[config.mk]
export PLATFORM = ihp-sg13g2
export DESIGN_NAME = vote_tally_flat
export DESIGN_NICKNAME = d
export VERILOG_FILES = /design/src/rtl/vote_tally_if.sv /design/src/rtl/vote_tally.sv /design/src/flat_wrapper.sv
export SDC_FILE = /design/constraint.sdc
export NUM_CORES = 1
export LEC_CHECK = 0
export BUFFER_PORTS_ARGS = -buffer_cell sg13g2_buf_2
export CORE_MARGIN = 25
export CORE_UTILIZATION = 50
export CTS_CLUSTER_SIZE = 7
export DETAILED_ROUTE_END_ITERATION = 10
export PLACE_DENSITY = 0.73
export SYNTH_ARGS = -nofsm -noshare
export SYNTH_HDL_FRONTEND = slang
export SYNTH_SLANG_ARGS = --single-unit
[constraint.sdc]
create_clock -name clk -period 4.2 [get_ports clk]
set_clock_uncertainty 0.05 [all_clocks]
set_input_delay 0.84 -clock clk [delete_from_list [all_inputs] [get_ports clk]]
set_output_delay 0.84 -clock clk [all_outputs]
set_load 0.1 [all_outputs]
[src/rtl/vote_tally_if.sv]
// -----------------------------------------------------------------------------
// vote_tally_if
// Ballot handshake bundle between a ballot source and the vote_tally block.
//   vote_valid  : source -> tally, ballot present
//   vote_ready  : tally -> source, ballot accepted this cycle when valid
//   vote_id     : source -> tally, voter ID
//   vote_sel    : source -> tally, one-hot candidate choice
//   vote_reject : tally -> source, pulse one cycle after a discarded ballot
// Modports: master = ballot source, slave = vote_tally.
// -----------------------------------------------------------------------------
interface vote_tally_if #(
  parameter int NUM_CAND = 3,
  parameter int VID_W    = 3
);
  logic                vote_valid;
  logic                vote_ready;
  logic                vote_reject;
  logic [VID_W-1:0]    vote_id;
  logic [NUM_CAND-1:0] vote_sel;

  modport master (
    output vote_valid, vote_id, vote_sel,
    input  vote_ready, vote_reject
  );

  modport slave (
    input  vote_valid, vote_id, vote_sel,
    output vote_ready, vote_reject
  );
endinterface

[src/rtl/vote_tally.sv]
// -----------------------------------------------------------------------------
// vote_tally
// Serial ballot collector and decider. Ballots arrive over vote_bus, are
// checked (one-hot choice, legal voter ID, not already voted), tallied per
// candidate, and after all voters have voted or close is seen, the winner,
// tie and no-majority flags are computed and held until the next election.
// Ports:
//   clk, rst_n     : clock, synchronous active-low reset
//   start          : open a new election (IDLE/DONE only)
//   majority_mode  : 1 = strict majority, 0 = plurality; latched on start
//   close          : end collection early
//   vote_bus       : ballot handshake (slave side)
//   busy           : election collecting or deciding
//   vote_count     : accepted ballots in current election
//   result_valid   : winner/tie/no_majority are valid
//   winner         : one-hot winner, zero if none
//   tie            : several candidates share the nonzero maximum
//   no_majority    : majority mode and the unique leader lacks a majority
// All outputs are registered.
// -----------------------------------------------------------------------------
module vote_tally #(
  parameter int NUM_CAND   = 3,
  parameter int NUM_VOTERS = 5,
  parameter int VID_W      = 3
) (
  input  logic                              clk,
  input  logic                              rst_n,
  input  logic                              start,
  input  logic                              majority_mode,
  input  logic                              close,
  vote_tally_if.slave                       vote_bus,
  output logic                              busy,
  output logic [$clog2(NUM_VOTERS+1)-1:0]   vote_count,
  output logic                              result_valid,
  output logic [NUM_CAND-1:0]               winner,
  output logic                              tie,
  output logic                              no_majority
);

  localparam int CNT_W  = $clog2(NUM_VOTERS + 1);
  localparam int HOLD_W = $clog2(NUM_CAND + 1);
  localparam int MASK_W = 2 ** VID_W;

  localparam logic [CNT_W-1:0] NV_CNT = CNT_W'(NUM_VOTERS);
  localparam logic [CNT_W:0]   NV_X2  = (CNT_W+1)'(NUM_VOTERS);
  localparam logic [VID_W:0]   NV_ID  = (VID_W+1)'(NUM_VOTERS);

  typedef enum logic [1:0] {
    S_IDLE    = 2'd0,
    S_COLLECT = 2'd1,
    S_DECIDE  = 2'd2,
    S_DONE    = 2'd3
  } state_t;

  state_t                         state_q,  state_d;
  logic [NUM_CAND-1:0][CNT_W-1:0] tally_q,  tally_d;
  // Mask spans every encodable ID so out-of-range IDs index safely.
  logic [MASK_W-1:0]              mask_q,   mask_d;
  logic [CNT_W-1:0]               count_q,  count_d;
  logic                           mode_q,   mode_d;
  logic                           reject_q, reject_d;
  logic [NUM_CAND-1:0]            winner_q, winner_d;
  logic                           tie_q,    tie_d;
  logic                           nomaj_q,  nomaj_d;
  logic                           rvalid_q, rvalid_d;
  logic                           ready_q;
  logic                           busy_q;

  logic                           handshake_s;
  logic                           legal_s;
  logic [CNT_W-1:0]               max_s;
  logic [NUM_CAND-1:0]            leader_s;
  logic [HOLD_W-1:0]              nhold_s;
  logic [CNT_W:0]                 twice_max_s;

  // Exactly one bit set.
  function automatic logic is_onehot(input logic [NUM_CAND-1:0] v);
    return (v != {NUM_CAND{1'b0}}) &&
           ((v & (v - {{(NUM_CAND-1){1'b0}}, 1'b1})) == {NUM_CAND{1'b0}});
  endfunction

  assign handshake_s = vote_bus.vote_valid & ready_q;
  assign legal_s     = is_onehot(vote_bus.vote_sel) &&
                       ({1'b0, vote_bus.vote_id} < NV_ID) &&
                       !mask_q[vote_bus.vote_id];

  // Maximum tally, which candidates hold it, and how many do.
  always_comb begin
    max_s    = {CNT_W{1'b0}};
    leader_s = {NUM_CAND{1'b0}};
    nhold_s  = {HOLD_W{1'b0}};
    for (int c = 0; c < NUM_CAND; c++) begin
      if (tally_q[c] > max_s) begin
        max_s = tally_q[c];
      end else begin
        max_s = max_s;
      end
    end
    for (int c = 0; c < NUM_CAND; c++) begin
      leader_s[c] = (tally_q[c] == max_s);
      nhold_s     = nhold_s + HOLD_W'(leader_s[c]);
    end
    twice_max_s = {max_s, 1'b0};
  end

  // Next-state and next-register logic for the election FSM.
  always_comb begin
    state_d  = state_q;
    tally_d  = tally_q;
    mask_d   = mask_q;
    count_d  = count_q;
    mode_d   = mode_q;
    reject_d = 1'b0;
    winner_d = winner_q;
    tie_d    = tie_q;
    nomaj_d  = nomaj_q;
    rvalid_d = rvalid_q;

    case (state_q)
      S_IDLE, S_DONE: begin
        if (start) begin
          state_d  = S_COLLECT;
          tally_d  = {(NUM_CAND*CNT_W){1'b0}};
          mask_d   = {MASK_W{1'b0}};
          count_d  = {CNT_W{1'b0}};
          mode_d   = majority_mode;
          winner_d = {NUM_CAND{1'b0}};
          tie_d    = 1'b0;
          nomaj_d  = 1'b0;
          rvalid_d = 1'b0;
        end else begin
          state_d  = state_q;
        end
      end

      S_COLLECT: begin
        if (handshake_s) begin
          if (legal_s) begin
            for (int c = 0; c < NUM_CAND; c++) begin
              if (vote_bus.vote_sel[c]) begin
                tally_d[c] = tally_q[c] + {{(CNT_W-1){1'b0}}, 1'b1};
              end else begin
                tally_d[c] = tally_q[c];
              end
            end
            mask_d[vote_bus.vote_id] = 1'b1;
            count_d = count_q + {{(CNT_W-1){1'b0}}, 1'b1};
          end else begin
            reject_d = 1'b1;
          end
        end else begin
          reject_d = 1'b0;
        end
        // The ballot accepted this cycle counts toward completion.
        if ((count_d == NV_CNT) || close) begin
          state_d = S_DECIDE;
        end else begin
          state_d = S_COLLECT;
        end
      end

      S_DECIDE: begin
        state_d  = S_DONE;
        rvalid_d = 1'b1;
        if (max_s == {CNT_W{1'b0}}) begin
          winner_d = {NUM_CAND{1'b0}};
          tie_d    = 1'b0;
          nomaj_d  = mode_q;
        end else if (nhold_s > {{(HOLD_W-1){1'b0}}, 1'b1}) begin
          winner_d = {NUM_CAND{1'b0}};
          tie_d    = 1'b1;
          nomaj_d  = 1'b0;
        end else if (mode_q && (twice_max_s <= NV_X2)) begin
          winner_d = {NUM_CAND{1'b0}};
          tie_d    = 1'b0;
          nomaj_d  = 1'b1;
        end else begin
          winner_d = leader_s;
          tie_d    = 1'b0;
          nomaj_d  = 1'b0;
        end
      end

      default: begin
        state_d = S_IDLE;
      end
    endcase
  end

  // State and output registers; ready/busy decoded from the next state so
  // they line up with the state they describe.
  always_ff @(posedge clk) begin
    if (!rst_n) begin
      state_q  <= S_IDLE;
      tally_q  <= {(NUM_CAND*CNT_W){1'b0}};
      mask_q   <= {MASK_W{1'b0}};
      count_q  <= {CNT_W{1'b0}};
      mode_q   <= 1'b0;
      reject_q <= 1'b0;
      winner_q <= {NUM_CAND{1'b0}};
      tie_q    <= 1'b0;
      nomaj_q  <= 1'b0;
      rvalid_q <= 1'b0;
      ready_q  <= 1'b0;
      busy_q   <= 1'b0;
    end else begin
      state_q  <= state_d;
      tally_q  <= tally_d;
      mask_q   <= mask_d;
      count_q  <= count_d;
      mode_q   <= mode_d;
      reject_q <= reject_d;
      winner_q <= winner_d;
      tie_q    <= tie_d;
      nomaj_q  <= nomaj_d;
      rvalid_q <= rvalid_d;
      ready_q  <= (state_d == S_COLLECT);
      busy_q   <= (state_d == S_COLLECT) || (state_d == S_DECIDE);
    end
  end

  assign vote_bus.vote_ready  = ready_q;
  assign vote_bus.vote_reject = reject_q;
  assign busy                 = busy_q;
  assign vote_count           = count_q;
  assign result_valid         = rvalid_q;
  assign winner               = winner_q;
  assign tie                  = tie_q;
  assign no_majority          = nomaj_q;

endmodule

[src/flat_wrapper.sv]
// flat-port wrapper written by rule: the top's interface ports become plain ports
module vote_tally_flat 
#(
  parameter int NUM_CAND   = 3,
  parameter int NUM_VOTERS = 5,
  parameter int VID_W      = 3
)
  (clk, rst_n, start, majority_mode, close, busy, vote_count, result_valid, winner, tie, no_majority, vote_bus_vote_valid, vote_bus_vote_id, vote_bus_vote_sel, vote_bus_vote_ready, vote_bus_vote_reject);
  vote_tally_if #(.NUM_CAND(NUM_CAND), .VID_W(VID_W)) vote_bus_i ();
  input  logic clk;
  input  logic rst_n;
  input  logic start;
  input  logic majority_mode;
  input  logic close;
  output logic busy;
  output logic [$clog2(NUM_VOTERS+1)-1:0] vote_count;
  output logic result_valid;
  output logic [NUM_CAND-1:0] winner;
  output logic tie;
  output logic no_majority;
  input wire logic [$bits(vote_bus_i.vote_valid)-1:0] vote_bus_vote_valid;
  input wire logic [$bits(vote_bus_i.vote_id)-1:0] vote_bus_vote_id;
  input wire logic [$bits(vote_bus_i.vote_sel)-1:0] vote_bus_vote_sel;
  output wire logic [$bits(vote_bus_i.vote_ready)-1:0] vote_bus_vote_ready;
  output wire logic [$bits(vote_bus_i.vote_reject)-1:0] vote_bus_vote_reject;
  assign vote_bus_i.vote_valid = vote_bus_vote_valid;
  assign vote_bus_i.vote_id = vote_bus_vote_id;
  assign vote_bus_i.vote_sel = vote_bus_vote_sel;
  assign vote_bus_vote_ready = vote_bus_i.vote_ready;
  assign vote_bus_vote_reject = vote_bus_i.vote_reject;
  vote_tally #(.NUM_CAND(NUM_CAND), .NUM_VOTERS(NUM_VOTERS), .VID_W(VID_W)) u_core (.clk(clk), .rst_n(rst_n), .start(start), .majority_mode(majority_mode), .close(close), .vote_bus(vote_bus_i), .busy(busy), .vote_count(vote_count), .result_valid(result_valid), .winner(winner), .tie(tie), .no_majority(no_majority));
endmodule
==> metrics.md, run 1 <==
| Metric | Value |
|---|---|
| WP data arrival | `2.32 ns` |
| Area growth, synth to finish | `13.80%` |
| Cell Area, Synth | `0.003551 mm2` |
| Cells along the critical path | `buf_2 > mux2_1 > mux2_1 > a221oi_1 > and3_1 > buf_1 > nand4_1 > xnor2_1 > nor2_1` |
| Final slew viol count | `0` |
| Final antenna-violating net count | `0` |
| Number of port buffers | `23` |
| Pin slew with the least headroom to its limit | `0.3073 ns` |
| TritonRoute pass-1 iters | `4` |
| Post-layout nets | `331` |
| Hold Buf Count CTS | `0` |
| Clock Latency Late Sink | `0.21 ns` |
| CTS Buf Count | `9` |
| CTS tree | `built` |
| Share of post-route cells with drive strength above 1 | `10.63%` |
| Initial Util | `53.56%` |
| Grt Metal2 use | `13.73%` |
| Largest net degree at the start of global routing | `9` |
| Vias | `1883` |
| Worst path required time | `4.24 ns` |
| Vias in the first global route | `1782` |
| Maximum VDD drop | `0.7987 mV` |
| First-pass GRT wire length | `10350 um` |
| Max-fanout violation count | `0` |
| Grt peak-use layer | `Metal2` |
| Seq/Total Area, Yosys | `40.01%` |
| Cell count after synthesis | `256` |
| Finish-stage setup viols | `0` |
| Initial DRC count | `107` |
| Clk root buf | `buf_4` |
| Tapcells | `0` |
| CP Capture Type | `register` |
| Status | `completed` |
| Final Hold Viols | `0` |
| DIE HEIGHT | `134.3 um` |
| Critical path's slowest cell | `a221oi_1` |
| CTS Sinks | `29` |
| Maximum clock frequency | `0.4386 GHz` |
| Critical Path Source Type | `input port` |
| Critical path class | `in2reg` |
| Max Buffers Root-to-Sink | `2` |
| Resize count post-CTS | `0` |
| Grt Metal3 use | `7.489%` |
| Max Cap Viol | `0` |
| Core Area | `0.006630 mm2` |
| Setup TNS | `0 ns` |
| Aggregate routed wire length | `6441 um` |
| Final setup margin | `1.920 ns` |
| GR Layer Usage Metal4 | `0.05153%` |
| Post-CTS setup buffer count | `0` |
| Routed Metal2 length | `3642 um` |
| Post-Place Worst Slack | `1.730 ns` |
| Pleak | `174.1 nW` |
| Diodes inserted | `0` |
| RSZ-0062 raised after global routing | `no` |
| Num rows | `21` |
| Pwr Density | `143.1 mW/mm2` |
| Final HPWL DP | `5043 um` |
| Avg Cell Area, Syn | `13.87 um2` |
| Period minus WS final | `2.280 ns` |
| H-tree depth | `3` |
| Max stage delay on crit path | `0.30 ns` |
| Drt wl/cell | `20.13 um` |
| Yosys warns | `1` |
| GP Congestion | `0.4721` |
| Synth Register Bits | `29` |
| IO Pins | `24` |
| Cell mode on critical path | `mux2_1` |
| Tcrit/Tclk final | `54.28%` |
| WL Metal3 | `2603 um` |
| Number of distinct library cells after synthesis | `31` |
| Initial antenna violation count | `0` |
| DRC | `0` |
| Clk slew on worst S/H paths | `0.04 ns` |
| Overall Global Routing Usage | `5.135%` |
| Grt ovf | `0` |
| CP Max Fanout | `8` |
| Relative slew slack | `87.74%` |
| WL Metal4 | `196 um` |
| Chip width | `134.3 um` |
| Avg Vias per Cell | `5.884` |
| Die ar. | `0.01803 mm2` |
| Worst hold path class | `reg2reg` |
## cells by family (layout without fill, tap and decap cells)
kind of cell / after synthesis / after routing / synth area share (%)
mux: 3 / 3 / 1.533
buf+inv: 27 / 63 / 6.746
compound gates: 62 / 62 / 17.47
other cells: 1 / 29 / 0.2044
flops: 29 / 29 / 40.01
simple gates: 127 / 127 / 31.17
xor+xnor: 7 / 7 / 2.862
## layout make-up
cell class / count / area (um2)
Sequential cell: 29 / 1421
Clock buffer: 9 / 130.6
Timing Repair Buffer: 33 / 281.2
Multi-Input combinational cell: 199 / 1883
Inverter: 18 / 97.98
Tie cell: 29 / 210.5
Fill cell: 378 / 2589
Clock inverter: 3 / 16.33
## sequential cells by signal (all words and copies together), names as in the netlist, 2 cells and up
name               cells
u_core.tally_q         9
u_core.winner          3
u_core.vote_count      3
u_core.state_q         2
u_core.mask_q          5
## cells in the mapped netlist (all sizes together)
| master | n | share of area [%] |
|---|---|---|
| nor2b | 5 | 1.3 |
| tiehi | 1 | 0.20 |
| xnor2 | 3 | 1.2 |
| nand2b | 10 | 2.6 |
| inv | 18 | 2.8 |
| a21oi | 20 | 5.1 |
| nor3 | 3 | 0.77 |
| nand3b | 4 | 1.4 |
| buf | 9 | 4.0 |
| nand3 | 16 | 4.1 |
| xor2 | 4 | 1.6 |
| nand2 | 34 | 7.0 |
| or4 | 2 | 0.82 |
| nand4 | 6 | 1.8 |
| or3 | 2 | 0.72 |
| and3 | 2 | 0.72 |
| o21ai | 23 | 5.9 |
| and2 | 13 | 3.3 |
| a221oi | 3 | 1.2 |
| a21o | 7 | 2.5 |
| nor4 | 1 | 0.31 |
| nor2 | 23 | 4.8 |
| or2 | 6 | 1.6 |
| dfrbpq | 29 | 40 |
| a22oi | 9 | 2.8 |
| mux2 | 3 | 1.5 |
## layout by cell type, fill, tap and decap left out
master | netlist | final
nand2_1 | 34 | 34
dfrbpq_1 | 29 | 29
tiehi | 1 | 29
o21ai_1 | 23 | 23
buf_2 | 3 | 23
nor2_1 | 22 | 22
inv_1 | 18 | 21
a21oi_1 | 20 | 20
nand3_1 | 16 | 16
and2_1 | 13 | 13
nand2b_1 | 10 | 10
buf_1 | 3 | 10
a22oi_1 | 9 | 9
buf_4 | 0 | 9
a21o_1 | 7 | 7
nand4_1 | 6 | 6
nor2b_1 | 5 | 5
or2_1 | 5 | 5
xor2_1 | 4 | 4
nand3b_1 | 4 | 4
mux2_1 | 3 | 3
a221oi_1 | 3 | 3
nor3_1 | 3 | 3
xnor2_1 | 3 | 3
and3_1 | 2 | 2
or4_1 | 2 | 2
or3_1 | 2 | 2
nor2_2 | 1 | 1
nor4_1 | 1 | 1
or2_2 | 1 | 1
## worst paths after layout
kind / startpoint / to / slack (ns) / cells after the start
min reg2reg: u_core.mask_q[1] / u_core.mask_q[1] / 0.24 / 2
max reg2reg: u_core.mask_q[0] / u_core.tally_q[8] / 2.51 / 8
min: u_core.mask_q[1] / u_core.mask_q[1] / 0.24 / 2
max: vote_bus_vote_id[1] / u_core.tally_q[8] / 1.92 / 9
## per-stage QoR
| stage | area, um2 | hold WS (ns) | std cells | util [%] | power (mW) |
|---|---|---|---|---|---|
| after floorplan | 3754 | 0.2116 | 284 | - | 0.4212 |
| after global placement | 3894 | 0.2238 | 308 | 58.73 | 0.4341 |
| after detailed placement | 3894 | 0.2302 | 308 | 58.73 | 0.4346 |
| after CTS | 4041 | 0.2401 | 320 | 60.95 | 0.5842 |
| after global routing | 4041 | 0.2590 | 320 | 60.95 | 0.6015 |
| final | 4041 | 0.2359 | 320 | 60.95 | 0.5784 |
## critical path, delay by kind of cell
kind,cells,cell delay (ns)
buffers and inverters,2,0.27
and+or+nand+nor,3,0.50
muxes,2,0.28
xor gates and xnor gates,1,0.13
AOI/OAI and AO/OA,1,0.30
## power by group
part	switching, mW	internal [mW]
registers	0.00263	0.380
logic	0.0342	0.0140
clock network	0.0669	0.0803
## per-layer routing
layer   up-vias  share of wire (%)
Metal3       41                 40
Metal2      843                 57
Metal1      999                  -
Metal5        -                  0
Metal4        0                3.0
Power figures use the tool's default switching activity.
==> run 2: changes to the inputs <==
PLACE_DENSITY = 0.76   (was 0.73)
clock period = 2 ns   (was 4.2 ns; I/O delays follow)
==> metrics.md, run 2 (synthesized netlist as in run 1, its figures left out) <==
| Metric | Value |
|---|---|
| Seq pwr share | `66.6% (+0.4 points)` |
| DIE HEIGHT | `134.3 um (unchanged)` |
| Post-CTS setup buffer count | `0 (unchanged)` |
| Chip width | `134.3 um (unchanged)` |
| Pwr Density | `297.8 mW/mm2 (+110%)` |
| NetSw | `0.2104 mW (+100%)` |
| Hold Buf Count CTS | `0 (unchanged)` |
| Pleak | `171.6 nW (-1.5%)` |
| Tcrit/Tclk final | `78.14%` |
| GP Congestion | `0.4836 (+2.4%)` |
| H-tree depth | `3 (unchanged)` |
| TritonRoute pass-1 iters | `4 (unchanged)` |
| Min-delay src | `u_core.winner[1]` |
| Critical path class | `in2reg` |
| Tapcells | `0 (unchanged)` |
| Avg Vias per Cell | `5.643 (-4.1%)` |
| Cell mode on critical path | `mux2_1` |
| Biggest regs | `u_core.tally_q: 9 flops, u_core.mask_q: 5 flops` |
| Reg2reg start | `u_core.tally_q[1]` |
| Post-Place Worst Slack | `0.2171 ns (-1.513 ns)` |
| Initial DRC count | `170 (+59%)` |
| Final Hold Viols | `0 (unchanged)` |
| Multi-input logic area | `0.001883 mm2 (unchanged)` |
| First-pass GRT wire length | `10050 um (-2.9%)` |
| Status | `completed` |
| Final HPWL DP | `4955 um (-1.8%)` |
| Grt ovf | `0 (unchanged)` |
| Non-Filler Instances | `322 (+0.63%)` |
| IO Pins | `24 (unchanged)` |
| Clk pwr share | `25.0% (-0.5 points)` |
| DRC | `0 (unchanged)` |
| Final design utilization | `61.17% (+0.22 points)` |
| Final antenna-violating net count | `0 (unchanged)` |
| Placed insts | `310 (+0.65%)` |
| Max reg flops | `9 (unchanged)` |
| Clock Latency Late Sink | `0.22 ns (about the same)` |
| Diodes inserted | `0 (unchanged)` |
| Max-fanout violation count | `0 (unchanged)` |
| Finish-stage setup viols | `0 (unchanged)` |
| Largest Register | `u_core.tally_q` |
| Max Cap Viol | `0 (unchanged)` |
| Clk root buf | `buf_4` |
| WP data arrival | `1.60 ns (-0.72 ns)` |
| CTS tree | `built` |
| Switching Share | `17.42% (-0.50 points)` |
| CP Max Fanout | `7 (-1)` |
| Critical Path Source Type | `input port` |
| Final setup margin | `0.4373 ns (-1.483 ns)` |
| Core Area | `0.006630 mm2 (unchanged)` |
| Aggregate routed wire length | `6012 um (-6.7%)` |
| Maximum VDD drop | `2.020 mV (+150%)` |
| Most frequent cells in the layout | `nand2_1 (34), dfrbpq_1 (29), tiehi (29)` |
| Relative slew slack | `88.15% (+0.40 points)` |
| RSZ-0062 raised after global routing | `no` |
| Power share of the combinational group | `8.4% (about the same)` |
| Die ar. | `0.01803 mm2 (unchanged)` |
| Setup TNS | `0 ns (unchanged)` |
| Clk slew on worst S/H paths | `0.03 ns (about the same)` |
| CTS Sinks | `29 (unchanged)` |
| Worst setup path startpoint | `vote_bus_vote_id[1]` |
| Area growth, synth to finish | `14.21%` |
| Largest net degree at the start of global routing | `9 (unchanged)` |
| Critical path's slowest cell | `and3_1` |
| Vias | `1817 (-3.5%)` |
| # fillers | `381 (+0.79%)` |
| Initial Util | `53.56% (unchanged)` |
| Vias in the first global route | `1778 (-0.22%)` |
| Num rows | `21 (unchanged)` |
| Commonest non-fill, non-tap cell in the layout | `nand2_1` |
| Share of post-route cells with drive strength above 1 | `10.56% (-0.066 points)` |
| Cells along the critical path | `buf_2 > mux2_1 > mux2_1 > a221oi_1 > and3_1 > buf_1 > nand3_1 > xor2_1 > nor2_1` |
| Resize count post-CTS | `0 (unchanged)` |
| Overall Global Routing Usage | `4.972% (-0.16 points)` |
| Pin slew with the least headroom to its limit | `0.2972 ns (-0.01014 ns)` |
| P_int | `0.9971 mW (+110%)` |
| Initial antenna violation count | `0 (unchanged)` |
| CP Capture Type | `register` |
| Worst path required time | `2.04 ns (-2.20 ns)` |
| Maximum clock frequency | `0.6399 GHz` |
| Number of port buffers | `23 (unchanged)` |
| Final slew viol count | `0 (unchanged)` |
| Max stage delay on crit path | `0.23 ns (-0.07 ns)` |
| Drt wl/cell | `18.67 um (-7.2%)` |
| Period minus WS final | `1.563 ns` |
| Post-layout nets | `333 (+0.60%)` |
| CTS Buf Count | `9 (unchanged)` |
| Max Buffers Root-to-Sink | `2 (unchanged)` |
| Register Area | `0.001421 mm2 (unchanged)` |
| Worst hold path class | `reg2reg` |
| Total Power | `1.208 mW (+110%)` |
## run 2: stage by stage
stage	hold WS, ns	cell area [um2]
final	0.2350	4055
after global routing	0.2507	4055
after CTS	0.2400	4055
after detailed placement	0.2289	3908
after global placement	0.2251	3908
after floorplan	0.2116	3754
## run 2: power by group through the flow
stage	Sequential, mW	Combinational [mW]	Clock, mW
finish	0.804	0.102	0.302
global route	0.804	0.114	0.346
floorplan	0.832	0.0529	0
CTS	0.804	0.101	0.315
global placement	0.812	0.100	0
detailed placement	0.812	0.101	0
## run 2: layout make-up
class	instances	area share, %
multi-input cells	199	46.44
flip-flops and latches	29	35.03
repair buffers	35	7.293
tie cells	29	5.190
clock buffers	9	3.221
inverters	18	2.416
clock inverters	3	0.4027
## run 2: path summary, 6_finish.rpt
| kind | end | slack [ns] | cells after the start |
|---|---|---|---|
| hold reg to reg | u_core.winner[1] | 0.23 | 2 |
| setup reg to reg | u_core.tie | 0.44 | 8 |
| setup / recovery | u_core.tally_q[4] | 0.44 | 9 |
| hold / removal | u_core.winner[1] | 0.23 | 2 |
## run 2: metal layers
metal	wire length [um]	GRT usage, %	up-vias
Metal1	-	-	999
Metal2	3303	12.39	795
Metal3	2620	7.986	23
Metal4	88	0	0
Metal5	0	0	-
## run 2: critical path, delay by kind of cell
kind                      cells  cell delay (ns)
buffers and inverters         2             0.21
and+or+nand+nor               3             0.40
AOI/OAI and AO/OA             1             0.18
xor gates and xnor gates      1             0.13
muxes                         2             0.28
==> run 3: changes to the inputs <==
ABC_AREA = 1   (was default)
PLACE_DENSITY = 0.77   (was 0.76)
clock period = 1.28 ns   (was 2 ns; I/O delays follow)
==> metrics.md, run 3 <==
| Metric | Value |
|---|---|
| CTS Sinks | `29 (unchanged)` |
| GP Congestion | `0.4788 (-0.99%)` |
| Max reg flops | `9 (unchanged)` |
| Post-layout nets | `388 (+17%)` |
| Grt peak-use layer | `Metal2` |
| Most frequent cells in the layout | `buf_1 (84), inv_1 (29), buf_2 (29), tiehi (29), nand2_1 (27)` |
| Yosys top cell area share | `45.82% (+5.8 points)` |
| Pwr Density | `456.7 mW/mm2 (+53%)` |
| Cell count after synthesis | `228 (-11%)` |
| Chip width | `128.8 um (-4.1%)` |
| Relative slew slack | `90.06% (+1.9 points)` |
| Num rows | `20 (-4.8%)` |
| Max-fanout violation count | `0 (unchanged)` |
| Die ar. | `0.01658 mm2 (-8.1%)` |
| Aggregate routed wire length | `6894 um (+15%)` |
| Violated checks | `setup timing` |
| CTS Buf Count | `9 (unchanged)` |
| Critical Path Source Type | `register` |
| Final HPWL DP | `4885 um (-1.4%)` |
| Final setup margin | `-0.3523 ns (-0.7896 ns)` |
| Critical path class | `reg2reg` |
| Maximum clock frequency | `0.6126 GHz` |
| Commonest non-fill, non-tap cell in the layout | `buf_1` |
| Largest net degree at the start of global routing | `9 (unchanged)` |
| DRC | `0 (unchanged)` |
| Grt Metal2 use | `14.77% (+2.4 points)` |
| Status | `complete, but fails checks` |
| Clk root buf | `buf_4` |
| Top cells by count, synth | `inv_1 (31), nand2_1 (30), dfrbpq_1 (29)` |
| Area contributors post-synth | `dfrbpq_1 (46%), nand2_1 (7.0%), nor3_1 (6.4%)` |
| Grt Metal3 use | `8.540% (+0.55 points)` |
| GR Layer Usage Metal4 | `0.2852% (+0.29 points)` |
| Period minus WS final | `1.632 ns` |
| Initial Util | `52.42% (-1.1 points)` |
| Worst R2R Path Depth | `18 (+10)` |
| Pleak | `107.3 nW (-37%)` |
| Pin slew with the least headroom to its limit | `0.2491 ns (-0.04802 ns)` |
| Drt wl/cell | `18.09 um (-3.1%)` |
| Diodes inserted | `0 (unchanged)` |
| IO Pins | `24 (unchanged)` |
| Overall Global Routing Usage | `5.708% (+0.74 points)` |
| Vias in the first global route | `1887 (+6.1%)` |
| Synth Register Bits | `29 (unchanged)` |
| Share of post-route cells with drive strength above 1 | `28.35% (+18 points)` |
| Worst path required time | `1.32 ns (-0.72 ns)` |
| Avg Vias per Cell | `5.097 (-9.7%)` |
| Number of port buffers | `23 (unchanged)` |
| Vias | `1942 (+6.9%)` |
| Hold depth | `3 (+1)` |
| Most used DFF post-synth | `dfrbpq_1` |
| Cell Area, Synth | `0.003101 mm2 (-13%)` |
| Maximum VDD drop | `5.371 mV (+170%)` |
| Seq/Total Area, Yosys | `45.82% (+5.8 points)` |
| Final Hold Viols | `0 (unchanged)` |
| Final slew viol count | `0 (unchanged)` |
| Max Buffers Root-to-Sink | `2 (unchanged)` |
| CP Capture Type | `register` |
| Clk slew on worst S/H paths | `0.04 ns (about the same)` |
| Max Cap Viol | `0 (unchanged)` |
| First-pass GRT wire length | `10560 um (+5.1%)` |
| Worst hold path class | `in2reg` |
| Avg Cell Area, Syn | `13.60 um2 (-1.9%)` |
| Area growth, synth to finish | `46.81%` |
| Tapcells | `0 (unchanged)` |
| DIE HEIGHT | `128.8 um (-4.1%)` |
| Number of distinct library cells after synthesis | `23 (-26%)` |
| H-tree depth | `3 (unchanged)` |
| Biggest regs | `u_core.tally_q: 9 flops, u_core.mask_q: 5 flops` |
| Tcrit/Tclk final | `127.5%` |
| WP data arrival | `1.67 ns (+0.07 ns)` |
| Finish-stage setup viols | `20 (+20)` |
| RSZ-0062 raised after global routing | `yes` |
| Largest Register | `u_core.tally_q` |
| Final antenna-violating net count | `0 (unchanged)` |
| Initial DRC count | `108 (-36%)` |
| Post-synth top area cell | `dfrbpq_1` |
| Grt ovf | `0 (unchanged)` |
| CP Max Fanout | `4 (-3)` |
| TritonRoute pass-1 iters | `4 (unchanged)` |
| Top-count cell post-synth | `inv_1` |
| Post-Place Worst Slack | `-0.3474 ns (-0.5645 ns)` |
| Initial antenna violation count | `0 (unchanged)` |
| Clock Latency Late Sink | `0.22 ns (about the same)` |
| Final design utilization | `76.96% (+16 points)` |
| Yosys warns | `1 (unchanged)` |
| Core Area | `0.005915 mm2 (-11%)` |
| CTS tree | `built` |
[run 3: changes by cell type in the layout (fill, tap and decap cells not counted), sizes merged, moves of 6 or more]
cell	change
or2	-6
a22oi	-9
and2	-13
o21ai	-11
nand2	+8
inv	+17
nor3	+19
buf	+80
a21o	-7
nand2b	-8
[run 3: per-stage QoR]
step	cells	area, um2	total power, mW	setup TNS, ns	hold WS [ns]
after CTS	382	4458	2.074	-1.773	0.1503
after global routing	381	4552	2.166	-5.898	0.1800
after detailed placement	338	3999	1.514	-5.366	0.2276
after floorplan	256	3358	1.430	-1.181	0.2118
after global placement	338	3999	1.510	-4.571	0.2229
final	381	4552	2.079	-3.088	0.1779
[run 3: final timing paths]
check / end / start / slack, ns
setup reg to reg: u_core.no_majority / u_core.tally_q[3] / -0.35
setup / recovery: u_core.no_majority / u_core.tally_q[3] / -0.35
hold / removal: u_core.mode_q / majority_mode / 0.18
hold reg to reg: u_core.mask_q[1] / u_core.mask_q[1] / 0.24
[run 3: final cells by class]
class | instances | area (um2)
clock buffer | 13 | 159.7
clock inverter | 3 | 16.33
fill | 289 | 1363
inverter | 35 | 217.7
multi-input combinational | 161 | 1626
sequential | 29 | 1432
tie | 29 | 210.5
timing repair buffer | 111 | 890.9
[run 3: repair_timing]
action / 4_1_cts / 5_1_grt
pin swaps: 24 / 11
hold buffers: 0 / 0
gates resized for setup: 14 / 24
setup buffers: 29 / 5
setup endpoints to repair: 18 / 26
[run 3: layer usage]
layer | share of wire, % | vias to the layer above | routed length [um]
Metal1 | - | 1055 | -
Metal2 | 54 | 813 | 3740
Metal3 | 40 | 74 | 2757
Metal4 | 5.7 | 0 | 396
Metal5 | 0 | - | 0
[run 3: worst max-delay path, cell delays in order (launching register included)]
cell      delay [ns]
dfrbpq_2        0.19
inv_2           0.03
nor2_2          0.05
nand3_1         0.14
nand2_2         0.08
nand2_1         0.07
nand3_1         0.05
nand2_1         0.06
nand2_2         0.06
nand2_2         0.09
nand2_2         0.06
nand2_2         0.08
buf_1           0.08
buf_2           0.08
nor3_1          0.11
nand2_1         0.07
nand2_1         0.05
nand2_1         0.06
a21oi_2         0.06
[run 3: kinds of logic (layout without fill, tap and decap cells)]
logic type,Yosys count,after routing,synth area share (%)
AO/OA/AOI/OAI,40,40,13.28
AND/OR/NAND/NOR,120,120,33.12
flip-flops,29,29,45.82
other,1,29,0.2341
XOR/XNOR,1,1,0.4681
buffers and inverters,37,162,7.080
[run 3: power by group]
part           internal [mW]  switching, mW
Sequential              1.26         0.0110
Combinational          0.100          0.178
Clock                  0.299          0.234
